## src/rtl/wb_cmd_master.sv

```systemverilog
// ============================================================================
// Module      : wb_cmd_master
// Description : Single-outstanding command to Wishbone classic master with
//               retry handling. Optional bus timeout via WB_MASTER_TIMEOUT_EN.
// Revision    : 1.0 - initial release
// ============================================================================
`default_nettype none

module wb_cmd_master #(
    parameter int MAX_RETRY      = 3,
    parameter int TIMEOUT_CYCLES = 255
) (
    input  logic        clk,
    input  logic        rst_n,
    // command channel
    input  logic        cmd_valid,
    output logic        cmd_ready,
    input  logic        cmd_we,
    input  logic [31:0] cmd_adr,
    input  logic [31:0] cmd_dat,
    input  logic [3:0]  cmd_sel,
    // response channel
    output logic        rsp_valid,
    input  logic        rsp_ready,
    output logic [31:0] rsp_dat,
    output logic [1:0]  rsp_status,
    // wishbone master
    output logic        wb_cyc_o,
    output logic        wb_stb_o,
    output logic        wb_we_o,
    output logic [31:0] wb_adr_o,
    output logic [31:0] wb_dat_o,
    output logic [3:0]  wb_sel_o,
    output logic [2:0]  wb_cti_o,
    output logic [1:0]  wb_bte_o,
    input  logic        wb_ack_i,
    input  logic        wb_err_i,
    input  logic        wb_rty_i,
    input  logic [31:0] wb_dat_i,
    output logic        busy
);

    typedef enum logic [1:0] {
        S_IDLE  = 2'd0,
        S_BUS   = 2'd1,
        S_RETRY = 2'd2,
        S_RESP  = 2'd3
    } state_t;

    localparam int            RW          = (MAX_RETRY > 0) ? $clog2(MAX_RETRY + 1) : 1;
    localparam logic [RW-1:0] RETRY_LIMIT = RW'(MAX_RETRY);

    localparam logic [1:0] ST_OK  = 2'b00;
    localparam logic [1:0] ST_ERR = 2'b01;
    localparam logic [1:0] ST_RTY = 2'b10;

    if (TIMEOUT_CYCLES < 1) begin : g_cfg_check
        $error("TIMEOUT_CYCLES must be at least 1");
    end

    state_t        state_q, state_d;
    logic          we_q, we_d;
    logic [31:0]   adr_q, adr_d;
    logic [31:0]   dat_q, dat_d;
    logic [3:0]    sel_q, sel_d;
    logic [RW-1:0] retry_q, retry_d;
    logic [31:0]   rsp_dat_q, rsp_dat_d;
    logic [1:0]    rsp_status_q, rsp_status_d;

`ifdef WB_MASTER_TIMEOUT_EN
    localparam logic [1:0] ST_TMO = 2'b11;
    localparam int            TW       = $clog2(TIMEOUT_CYCLES + 1);
    localparam logic [TW-1:0] TMO_LAST = TW'(TIMEOUT_CYCLES - 1);
    logic [TW-1:0] tmo_q, tmo_d;
`endif

    always_ff @(posedge clk or negedge rst_n) begin
        if (!rst_n) begin
            state_q      <= S_IDLE;
            we_q         <= 1'b0;
            adr_q        <= '0;
            dat_q        <= '0;
            sel_q        <= '0;
            retry_q      <= '0;
            rsp_dat_q    <= '0;
            rsp_status_q <= ST_OK;
`ifdef WB_MASTER_TIMEOUT_EN
            tmo_q        <= '0;
`endif
        end else begin
            state_q      <= state_d;
            we_q         <= we_d;
            adr_q        <= adr_d;
            dat_q        <= dat_d;
            sel_q        <= sel_d;
            retry_q      <= retry_d;
            rsp_dat_q    <= rsp_dat_d;
            rsp_status_q <= rsp_status_d;
`ifdef WB_MASTER_TIMEOUT_EN
            tmo_q        <= tmo_d;
`endif
        end
    end

    always_comb begin
        state_d      = state_q;
        we_d         = we_q;
        adr_d        = adr_q;
        dat_d        = dat_q;
        sel_d        = sel_q;
        retry_d      = retry_q;
        rsp_dat_d    = rsp_dat_q;
        rsp_status_d = rsp_status_q;
`ifdef WB_MASTER_TIMEOUT_EN
        tmo_d        = tmo_q;
`endif
        case (state_q)
            S_IDLE: begin
                if (cmd_valid) begin
                    we_d    = cmd_we;
                    adr_d   = cmd_adr;
                    dat_d   = cmd_dat;
                    sel_d   = cmd_sel;
                    retry_d = '0;
`ifdef WB_MASTER_TIMEOUT_EN
                    tmo_d   = '0;
`endif
                    state_d = S_BUS;
                end
            end
            S_BUS: begin
                // termination priority: err over ack over rty
                if (wb_err_i) begin
                    rsp_status_d = ST_ERR;
                    rsp_dat_d    = '0;
                    state_d      = S_RESP;
                end else if (wb_ack_i) begin
                    rsp_status_d = ST_OK;
                    rsp_dat_d    = we_q ? 32'd0 : wb_dat_i;
                    state_d      = S_RESP;
                end else if (wb_rty_i) begin
                    if (retry_q == RETRY_LIMIT) begin
                        rsp_status_d = ST_RTY;
                        rsp_dat_d    = '0;
                        state_d      = S_RESP;
                    end else begin
                        retry_d = retry_q + 1'b1;
                        state_d = S_RETRY;
                    end
                end
`ifdef WB_MASTER_TIMEOUT_EN
                else if (tmo_q == TMO_LAST) begin
                    rsp_status_d = ST_TMO;
                    rsp_dat_d    = '0;
                    state_d      = S_RESP;
                end else begin
                    tmo_d = tmo_q + 1'b1;
                end
`endif
            end
            S_RETRY: begin
`ifdef WB_MASTER_TIMEOUT_EN
                tmo_d   = '0;
`endif
                state_d = S_BUS;
            end
            S_RESP: begin
                if (rsp_ready) begin
                    state_d = S_IDLE;
                end
            end
            default: state_d = S_IDLE;
        endcase
    end

    // rst_n gating keeps cmd_ready low while reset is held
    assign cmd_ready  = rst_n && (state_q == S_IDLE);
    assign busy       = (state_q != S_IDLE);
    assign rsp_valid  = (state_q == S_RESP);
    assign rsp_dat    = rsp_dat_q;
    assign rsp_status = rsp_status_q;

    assign wb_cyc_o   = (state_q == S_BUS);
    assign wb_stb_o   = (state_q == S_BUS);
    assign wb_we_o    = (state_q == S_BUS) && we_q;
    assign wb_adr_o   = adr_q;
    assign wb_dat_o   = dat_q;
    assign wb_sel_o   = sel_q;
    assign wb_cti_o   = 3'b000;
    assign wb_bte_o   = 2'b00;

endmodule

`default_nettype wire

```

## config.mk

```make
export PLATFORM = ihp-sg13g2
export DESIGN_NAME = wb_cmd_master
export DESIGN_NICKNAME = d
export VERILOG_FILES = /design/src/rtl/wb_cmd_master.sv
export SDC_FILE = /design/constraint.sdc
export NUM_CORES = 1
export LEC_CHECK = 0
export BUFFER_PORTS_ARGS = -buffer_cell sg13g2_buf_2
export CAP_MARGIN = 20
export CORE_UTILIZATION = 48
export CTS_CLUSTER_SIZE = 7
export DETAILED_ROUTE_END_ITERATION = 6
export GPL_TIMING_DRIVEN = 1
export PLACE_DENSITY = 0.88
export SETUP_SLACK_MARGIN = 0.5
export SLEW_MARGIN = 5
export SYNTH_ARGS = -nofsm -noshare
export SYNTH_HDL_FRONTEND = slang
export SYNTH_SLANG_ARGS = --single-unit
```

## constraint.sdc

```tcl
create_clock -name clk -period 1.2 [get_ports clk]
set_input_delay 0.12 -clock clk [delete_from_list [all_inputs] [get_ports clk]]
set_output_delay 0.12 -clock clk [all_outputs]
set_load 0.02 [all_outputs]
```

==> results.md, run 1 <==
- Outcome: did not finish
- Stop stage: 5_1_grt
- Error msg: [ERROR DPL-0033] detailed placement checks failed during check placement.
- Root Driver: buf_4
- Ports: 221
- Num CTS Buffers: 17
- Largest net degree at the start of global routing: 17
- Ys flop type: dfrbpq_1
- Share of the synthesized area in the top cell type: 64.0%
- Port Buffers: 215
- # rows: 34
- GP Congestion: 0.567
- CTS H-Tree Depth: 4
- Worst_ep kind: register input
- Mapped cell area: 8190 µm²
- Antenna violations before repair: 0
- Post-synthesis cell type count: 24
- Clock sinks: 107
- Largest area contributor in the netlist: dfrbpq_1
- Seq/Total Area, Yosys: 64.0%
- Die width: 166 µm
- Ys Warns: 1
- HPWL Detailed: 16500 µm
- Post-synthesis register bit count: 107
- Die Ht: 166 µm
- Mapped Cells: 343
- Clk buf depth: 2
- Starting Density: 49.0%
- Top cells by area, synth: dfrbpq_1 (64%), mux2_1 (16%), o21ai_1 (7.5%)
- Syn_area_per_cell: 23.9 µm²
- GRT worst endpoint: state_q[0]$_DFFE_PN0P_/D
-- logic make-up after synthesis --
kind of cell	Yosys count	share of synthesized area [%]
DFF	107	64.0
AOI/OAI and AO/OA	72	8.13
muxes	70	15.5
and+or+nand+nor	53	6.60
buffers and inverters	40	5.71
other	1	0.0886
-- Yosys cell counts, drive strengths merged (2+ instances only) --
master  count
a21o        2
mux2       70
buf        34
nor4        2
nand4      33
and2        3
nor2        6
inv         6
nand2       2
o21ai      68
dfrbpq    107
nor2b       3
-- repair_timing --
| action | 4_1_cts |
|---|---|
| setup endpoints to repair | 214 |
| pin swaps | 15 |
| hold buffers | 103 |
| gates resized for setup | 297 |
| hold endpoints to repair | 103 |
| setup buffers | 120 |
-- through the flow --
stage | cell area, µm² | setup slack (ns) | std cells | util [%] | hold WS (ns)
after CTS | 15900 | 0.0562 | 849 | 95.1 | 0.0168
after floorplan | 8340 | 0.344 | 347 | - | 0.205
after detailed placement | 10300 | 0.0477 | 594 | 61.7 | 0.294
after global placement | 10300 | 0.104 | 594 | 61.7 | 0.288
==> run 2, diff against run 1 <==
--- a/config.mk
+++ b/config.mk
@@ -7,12 +7,10 @@
 export LEC_CHECK = 0
 export BUFFER_PORTS_ARGS = -buffer_cell sg13g2_buf_2
 export CAP_MARGIN = 20
-export CORE_UTILIZATION = 48
-export CTS_CLUSTER_SIZE = 7
+export CORE_UTILIZATION = 40
 export DETAILED_ROUTE_END_ITERATION = 6
 export GPL_TIMING_DRIVEN = 1
-export PLACE_DENSITY = 0.88
-export SETUP_SLACK_MARGIN = 0.5
+export PLACE_DENSITY_LB_ADDON = 0.15
 export SLEW_MARGIN = 5
 export SYNTH_ARGS = -nofsm -noshare
 export SYNTH_HDL_FRONTEND = slang
==> run 2 against run 1 <==
The flow now finishes, with violations (fanout limit); synthesized area unchanged; synthesized cell count stayed put.
==> results.md, run 2 <==
- Pwr/cell area: 1280 nW/µm²
- Top-count cell post-synth: dfrbpq_1
- # rows: 37
- Top achievable clock speed: 0.895 GHz
- Share of cells above drive strength 1: 39.2%
- Share of the synthesized area in the top cell type: 64.0%
- Antenna violations before repair: 0
- Maxcap violations: 0
- CP delay by family, top: buffers and inverters
- HPWL Detailed: 15700 µm
- DRT Pass-1 Iters: 4
- Crit-path cells: nand2b_1, inv_2, buf_8, buf_8, and2_1, buf_8
- Critical Path AT: 1.00 ns
- Critical-path maximum fanout: 8
- Most frequent CP cell: buf_8
- Clock sinks: 107
- Fin worst setup slack: 0.0824 ns
- Comb power frac: 29.5%
- Die Ht: 178 µm
- Number of global-route vias before repair: 4065
- Pins over their fanout limit: 1
- Slew HR: 89.7%
- CTS tree: done
- DIE AREA: 31700 µm²
- Well Taps: 0
- Crit path launch type: flip-flop
- Detailed-route via count: 3761
- Least-Margin Pin Slew: 0.257 ns
- Syn_area_per_cell: 23.9 µm²
- CP endpoint kind: primary output
- Most frequent cells in the layout: buf_2 (234), dfrbpq_1 (105), mux2_1 (70), o21ai_1 (68), buf_1 (47)
- Clock share of power: 20.0%
- Commonest non-fill, non-tap cell in the layout: buf_2
- Ant. Diodes: 0
- Tmin final: 1.12 ns
- ANT nets after route: 0
- Largest net degree at the start of global routing: 17
- Starting Density: 41.1%
- Mapped Cells: 343
- Crit-path max cell delay: 0.21 ns
- Post-synthesis register bit count: 107
- Die width: 178 µm
- Max VDD drop: 0.0108 V
- Num CTS Buffers: 17
- Ys Warns: 1
- Unrepaired setup endpoints after global routing: no
- CP bufs+invs: 4
- Sw frac: 26.2%
- Initial DRC Count: 199
- Post-synthesis cell type count: 24
- CTS clock-pin slew for the worst setup and hold paths: 0.03 ns
- Clk buf depth: 2
- Worst path required time: 1.08 ns
- Sum Neg Setup Slack: 0 ns
- Final hold vios: 0
- Largest area contributor in the netlist: dfrbpq_1
- Routed vias/inst: 5.66
- Root Driver: buf_8
- Failing checks: fanout limit
- Endpoints failing setup: 0
- Worst path slowest cell: dfrbpq_2
- Mapped cell area: 8190 µm²
- Top cells by area, synth: dfrbpq_1 (64%), mux2_1 (16%), o21ai_1 (7.5%)
- Area growth syn-to-layout: 44.8%
- Final Slew Violations: 0
- Post-DR wirelength/cell: 30.0 µm
- Max Clock Skew: 0.00210 ns
- # DRC: 0
- Seq/Total Area, Yosys: 64.0%
- Ys flop type: dfrbpq_1
- Pre-CTS worst setup slack: 0.127 ns
- GRT overflow: 0
- Leak pwr: 613 nW
- CTS H-Tree Depth: 4
- Most frequent cells after synthesis: dfrbpq_1 (107), mux2_1 (70), o21ai_1 (68)
- Port Buffers: 215
- WS Path Type: reg -> out
- First-pass GRT wire length: 28700 µm
- Outcome: finished, violations left
- Sequential share of power: 50.5%
- Worst-Skew Late Latency: 0.29 ns
- Post-Route WL: 19900 µm
- GP Congestion: 0.584
- Internal power: 0.0112 W
- GRT Resource Usage Total: 8.13%
- Final Cycle Share: 93.1%
- Worst Hold Class: in -> reg
- P_sw: 0.00398 W
- Ports: 221
- Total core area: 19900 µm²
- Fin nets: 770
-- run 2: cell counts after synthesis --
Identical to the previous run, type by type.
-- run 2: worst paths after layout --
kind / startpoint / end / slack [ns] / cells after the start
max: state_q[0]$_DFFE_PN0P_ / wb_we_o / 0.08 / 6
min: wb_dat_i[11] / rsp_dat[11]$_DFFE_PN0P_ / 0.01 / 3
max reg2reg: state_q[1]$_DFFE_PN0P_ / wb_adr_o[3]$_DFFE_PN0P_ / 0.11 / 6
min reg2reg: rsp_dat[7]$_DFFE_PN0P_ / rsp_dat[7]$_DFFE_PN0P_ / 0.31 / 2
max in group asynchronous: rst_n / wb_adr_o[23]$_DFFE_PN0P_ / 0.68 / 3
min in group asynchronous: rst_n / wb_dat_o[14]$_DFFE_PN0P_ / 0.22 / 2
-- run 2: timing repair --
| item | 4_1_cts | 5_1_grt |
|---|---|---|
| setup endpoints to repair | 1 | 1 |
| gates resized for setup | 1 | 4 |
| hold buffers | 32 | 11 |
| pin swaps | 0 | 0 |
| hold endpoints to repair | 32 | 11 |
| setup buffers | 0 | 2 |
-- run 2: power groups by stage --
stage          logic (W)  registers (W)  clock network [W]
2_1_floorplan    0.00159        0.00851                  0
3_3_place_gp     0.00430        0.00774                  0
3_5_place_dp     0.00434        0.00773                  0
4_1_cts          0.00443        0.00771            0.00309
5_1_grt          0.00478        0.00782            0.00321
6_report         0.00448        0.00768            0.00304
-- run 2: tightest hold or removal path: cells and delay by family --
kind / cells / cell delay, ns
AOI/OAI and AO/OA: 1 / 0.05
buffers and inverters: 1 / 0.06
and+or+nand+nor: 1 / 0.04
-- run 2: kinds of logic after synthesis --
family | Yosys count | share of synthesized area, %
buf+inv | 40 | 5.71
compound gates | 72 | 8.13
simple gates | 53 | 6.60
other cells | 1 | 0.0886
mux | 70 | 15.5
flops | 107 | 64.0
-- run 2: cell type report --
| cell class | instances | area (µm²) |
|---|---|---|
| multi-input cells | 195 | 2480 |
| clock inverters | 5 | 27.2 |
| tie cells | 5 | 36.3 |
| flip-flops and latches | 107 | 5250 |
| fillers | 993 | 8070 |
| clock buffers | 17 | 749 |
| repair buffers | 330 | 3300 |
| inverters | 6 | 34.5 |
-- run 2: metrics by stage --
step           util (%)  cell area, µm²  hold WS [ns]  cells  total power, W
3_3_place_gp       51.9           10300         0.284    598          0.0120
4_1_cts            58.4           11600      0.000859    652          0.0152
2_1_floorplan         -            8220         0.205    347          0.0101
3_5_place_dp       51.9           10300         0.286    598          0.0121
6_report           59.5           11900        0.0129    665          0.0152
5_1_grt            59.5           11900      0.000431    665          0.0158
-- run 2: layer usage --
metal   global-route usage (%)  vias to the layer above  wire (µm)
Metal2                    19.1                     1718      10200
Metal5                       0                        -          0
Metal3                    13.9                       78       9460
Metal1                       -                     1965          -
Metal4                       0                        0        315
Note: power is estimated with default switching activity, not from simulation.
==> run 3, diff against run 2 <==
==> constraint.sdc (replaced) <==
create_clock -name clk -period 1.3 [get_ports clk]
set_input_delay 0.13 -clock clk [delete_from_list [all_inputs] [get_ports clk]]
set_output_delay 0.13 -clock clk [all_outputs]
set_load 0.02 [all_outputs]
==> run 3 against run 2 <==
The flow still finishes with violations (fanout limit); utilization rose by 0.11 points; design area rose by 0.18%; clock power fell by 8.9%; global-route usage rose by 0.14 points; cell count rose by 0.30%; clock-buffer cell count did not move; critical path type unchanged; largest power group unchanged.
==> results.md, run 3 (same netlist as run 2, synthesis figures left out) <==
- Worst path required time: 1.17 ns
- Fin nets: 772
- DIE AREA: 31700 µm²
- Number of fill cells: 1005
- Failing checks: fanout limit
- Maxcap violations: 0
- HPWL Detailed: 16200 µm
- Min Hold Slack: 0.0112 ns
- Final hold vios: 0
- Internal power: 0.0103 W
- DRT Pass-1 Iters: 4
- ANT nets after route: 0
- GRT Resource Usage Total: 8.27%
- Well Taps: 0
- Flop2flop setup slack: 0.16 ns
- Clock share of power: 19.8%
- # DRC: 0
- Least-Margin Pin Slew: 0.255 ns
- Detailed-route via count: 3755
- Max Clock Skew: 0.00521 ns
- Largest net degree at the start of global routing: 17
- GP Congestion: 0.579
- Area growth syn-to-layout: 45.1%
- Ant. Diodes: 0
- Num CTS Buffers: 17
- Initial DRC Count: 215
- Worst-Skew Late Latency: 0.30 ns
- Fin worst setup slack: 0.0906 ns
- Clk buf depth: 2
- Pre-CTS worst setup slack: 0.167 ns
- Unrepaired setup endpoints after global routing: no
- Post-CTS Setup Bufs: 0
- Antenna violations before repair: 0
- Crit path launch type: flip-flop
- Tmin final: 1.21 ns
- Routed vias/inst: 5.63
- Top achievable clock speed: 0.827 GHz
- Slew HR: 89.8%
- Comb power frac: 29.4%
- Endpoints failing setup: 0
- Worst Hold Class: in -> reg
- CTS tree: done
- Commonest non-fill, non-tap cell in the layout: buf_2
- P_sw: 0.00367 W
- Outcome: finished, violations left
- Sequential share of power: 50.8%
- GRT overflow: 0
- Ports: 221
- Most frequent cells in the layout: buf_2 (223), dfrbpq_1 (106), mux2_1 (70), o21ai_1 (68), buf_1 (56)
- Final Slew Violations: 0
- Max VDD drop: 0.00930 V
- Post-DR wirelength/cell: 30.5 µm
- Power, Total: 0.0140 W
- Root Driver: buf_8
- R2r worst-path depth: 4
- Die Ht: 178 µm
- First-pass GRT wire length: 29100 µm
- WS Path Type: reg -> out
- Sum Neg Setup Slack: 0 ns
- Total core area: 19900 µm²
- Number of global-route vias before repair: 4147
- # rows: 37
- Share of cells above drive strength 1: 37.8%
- Sw frac: 26.3%
- Clock sinks: 107
- Final Cycle Share: 93.0%
- Starting Density: 41.1%
- Leak pwr: 609 nW
- CTS H-Tree Depth: 4
- Port Buffers: 215
- Final core utilization: 59.6%
- Critical Path AT: 1.08 ns
- Pwr/cell area: 1180 nW/µm²
- Post-Route WL: 20400 µm
- Hold Crit Depth: 3
- CTS clock-pin slew for the worst setup and hold paths: 0.03 ns
- Critical-path maximum fanout: 8
- Die width: 178 µm
- Pins over their fanout limit: 1
- CP endpoint kind: primary output
run 3: cell types whose count changed in the layout (fill, tap and decap cells not counted), sizes merged:
| cell | change |
|---|---|
| dlygate4sd3 | +2 |
run 3: power groups by stage:
stage	combinational (W)	clock [W]	sequential [W]
floorplan	0.00147	0	0.00785
global placement	0.00395	0	0.00713
detailed placement	0.00401	0	0.00714
CTS	0.00406	0.00283	0.00712
global route	0.00439	0.00294	0.00724
finish	0.00411	0.00277	0.00711
run 3: area by class of cell:
cell class | count | area (µm²) | share of cell area (%)
sequential | 107 | 5240 | 44.1
clock inverter | 5 | 27.2 | 0.229
tie | 5 | 36.3 | 0.305
multi-input combinational | 195 | 2480 | 20.9
inverter | 6 | 34.5 | 0.290
clock buffer | 17 | 749 | 6.30
timing repair buffer | 332 | 3320 | 27.9
run 3: worst paths after layout:
check	start	endpoint
worst max-delay path	state_q[1]$_DFFE_PN0P_	wb_we_o
worst min-delay path	wb_dat_i[12]	rsp_dat[12]$_DFFE_PN0P_
worst max register to register	state_q[0]$_DFFE_PN0P_	rsp_dat[8]$_DFFE_PN0P_
worst min register to register	rsp_dat[19]$_DFFE_PN0P_	rsp_dat[19]$_DFFE_PN0P_
max in group asynchronous	rst_n	wb_adr_o[15]$_DFFE_PN0P_
min in group asynchronous	rst_n	wb_sel_o[3]$_DFFE_PN0P_
run 3: through the flow:
stage | cell area [µm²] | instances
floorplan | 8220 | 347
CTS | 11500 | 643
detailed placement | 10400 | 600
global route | 11900 | 667
finish | 11900 | 667
global placement | 10400 | 600
run 3: metal layers:
metal,GRT usage (%),wire length [µm],vias to the layer above
Metal1,-,-,1974
Metal2,19.8,10800,1726
Metal4,0,183,0
Metal3,13.8,9400,55
Metal5,0,0,-
run 3: worst max-delay path, stage by stage (launching register included):
cell      delay [ns]
dfrbpq_2        0.20
nand2b_2        0.12
inv_2           0.05
buf_4           0.11
buf_4           0.11
and2_1          0.09
buf_2           0.10
run 3: repair_timing:
action | CTS | global route
hold endpoints to repair | 21 | 24
gates resized for setup | 0 | 4
hold buffers | 21 | 24
setup endpoints to repair | 0 | 1
==> run 4, diff against run 3 <==
--- a/config.mk
+++ b/config.mk
@@ -7,6 +7,7 @@
 export LEC_CHECK = 0
 export BUFFER_PORTS_ARGS = -buffer_cell sg13g2_buf_2
 export CAP_MARGIN = 20
+export CORE_ASPECT_RATIO = 1.75
 export CORE_UTILIZATION = 40
 export DETAILED_ROUTE_END_ITERATION = 6
 export GPL_TIMING_DRIVEN = 1
==> run 4 against run 3 <==
The run still ends with fanout limit unresolved; critical path depth down 1; global-route usage up 0.15 points; utilization down 1.4 points; via count down 1.3%; cell count down 2.4%; worst hold slack better by 0.0043 ns; wire length down 0.57%; clock power about the same; setup slack better by 0.012 ns; sequential share of layout area up 1.1 points; highest routed layer unchanged; flip-flop and latch count unchanged; combinational power about the same.
==> results.md, run 4 (same netlist as run 2, synthesis figures left out) <==
- Outcome: finished, violations left
- Failing checks: fanout limit
- Routed vias/inst: 5.70
- Critical-path maximum fanout: 8
- Worst path slowest cell: dfrbpq_1
- GRT Resource Usage Total: 8.42%
- CP endpoint kind: primary output
- DRT Pass-1 Iters: 4
- Maxcap violations: 0
- Flop2flop setup slack: 0.16 ns
- Worst Hold Class: in -> reg
- Final hold vios: 0
- Total core area: 19900 µm²
- Clock sinks: 107
- Share of cells above drive strength 1: 38.6%
- Port Buffers: 215
- Min Hold Slack: 0.0155 ns
- Top achievable clock speed: 0.835 GHz
- WS Path Type: reg -> out
- Power, Total: 0.0140 W
- Tmin final: 1.20 ns
- Worst path required time: 1.17 ns
- Sum Neg Setup Slack: 0 ns
- Final Cycle Share: 92.1%
- Starting Density: 41.1%
- DP Area: 10400 µm²
- Clk buf depth: 2
- Critical Path Source: state_q[1]$_DFFE_PN0P_
- Root Driver: buf_8
- Area growth syn-to-layout: 41.5%
- Ports: 221
- Final Slew Violations: 0
- First-pass GRT wire length: 30300 µm
- Max VDD drop: 0.00817 V
- Post-CTS Setup Bufs: 0
- Crit-path max cell delay: 0.23 ns
- # rows: 49
- Fin nets: 756
- Critical Path AT: 1.07 ns
- Antenna violations before repair: 0
- CTS clock-pin slew for the worst setup and hold paths: 0.03 ns
- Worst-Skew Late Latency: 0.30 ns
- Leak pwr: 615 nW
- CTS tree: done
- Slew HR: 90.2%
- Crit path launch type: flip-flop
- Well Taps: 0
- Endpoints failing setup: 0
- Pwr/cell area: 1210 nW/µm²
- Unrepaired setup endpoints after global routing: no
- Initial DRC Count: 193
- Most frequent CP cell: buf_2
- Detailed-route via count: 3708
- GRT overflow: 0
- Most frequent cells in the layout: buf_2 (226), dfrbpq_1 (107), mux2_1 (70), o21ai_1 (68), buf_1 (57)
- # DRC: 0
- CTS H-Tree Depth: 4
- Post-Route WL: 20300 µm
- Post-DR wirelength/cell: 31.1 µm
- Max Clock Skew: 0.00399 ns
- Num CTS Buffers: 17
- GP Congestion: 0.584
- Post-route cell area: 11600 µm²
- Largest net degree at the start of global routing: 17
- Number of fill cells: 1030
- Commonest non-fill, non-tap cell in the layout: buf_2
- Die width: 143 µm
- Pins over their fanout limit: 1
- Least-Margin Pin Slew: 0.246 ns
- Ant. Diodes: 0
- HPWL Detailed: 16400 µm
- Crit-path cells: nand2b_2, inv_4, buf_2, and2_1, buf_2
- Number of global-route vias before repair: 4112
- Worst hold path startpoint: wb_dat_i[20]
- ANT nets after route: 0
- Die Ht: 224 µm
- DIE AREA: 32100 µm²
- Critical register-to-register path startpoint: state_q[1]$_DFFE_PN0P_
==> run 4: worst paths after layout <==
check,endpoint,cells after the start
worst max-delay path,wb_we_o,5
worst min-delay path,rsp_dat[20]$_DFFE_PN0P_,3
worst max register to register,wb_dat_o[28]$_DFFE_PN0P_,6
worst min register to register,rsp_dat[15]$_DFFE_PN0P_,2
max in group asynchronous,wb_adr_o[11]$_DFFE_PN0P_,3
min in group asynchronous,rsp_status[0]$_DFFE_PN0P_,2
==> run 4: cell type report <==
cell class                 count  area, µm²  area share (%)
inverter                       6       38.1           0.329
sequential                   107       5240            45.2
clock buffer                  17        749            6.46
clock inverter                 5       27.2           0.235
timing repair buffer         316       3020            26.1
tie                            5       36.3           0.313
multi-input combinational    195       2480            21.4
==> run 4: through the flow <==
stage                     setup slack, ns  util [%]  instances
final                               0.103      58.2        651
after global routing               0.0229      58.2        651
after CTS                         0.00566      57.8        646
after detailed placement            0.154      52.0        601
after global placement              0.197      51.9        599
after floorplan                     0.411         -        347
==> run 4: where the power goes <==
| part | internal, W | switching (W) |
|---|---|---|
| Sequential | 0.00656 | 0.000539 |
| Combinational | 0.00188 | 0.00220 |
| Clock | 0.00185 | 0.000937 |
==> run 4: repair_timing <==
item	CTS	global route
hold buffers	23	5
endpoints found under the setup margin	0	2
hold endpoints to repair	23	5
gates resized for setup	0	3
==> run 4: metal layers <==
metal | track usage, % | wire, µm
Metal4 | 0.0273 | 294
Metal5 | 0 | 0
Metal2 | 20.9 | 10700
Metal3 | 13.4 | 9230
==> run 4: critical path, delay by kind of cell (launching register included) <==
family / cells / cell delay [ns]
buffers and inverters: 3 / 0.30
AND/OR/NAND/NOR: 2 / 0.25
flip-flops: 1 / 0.23
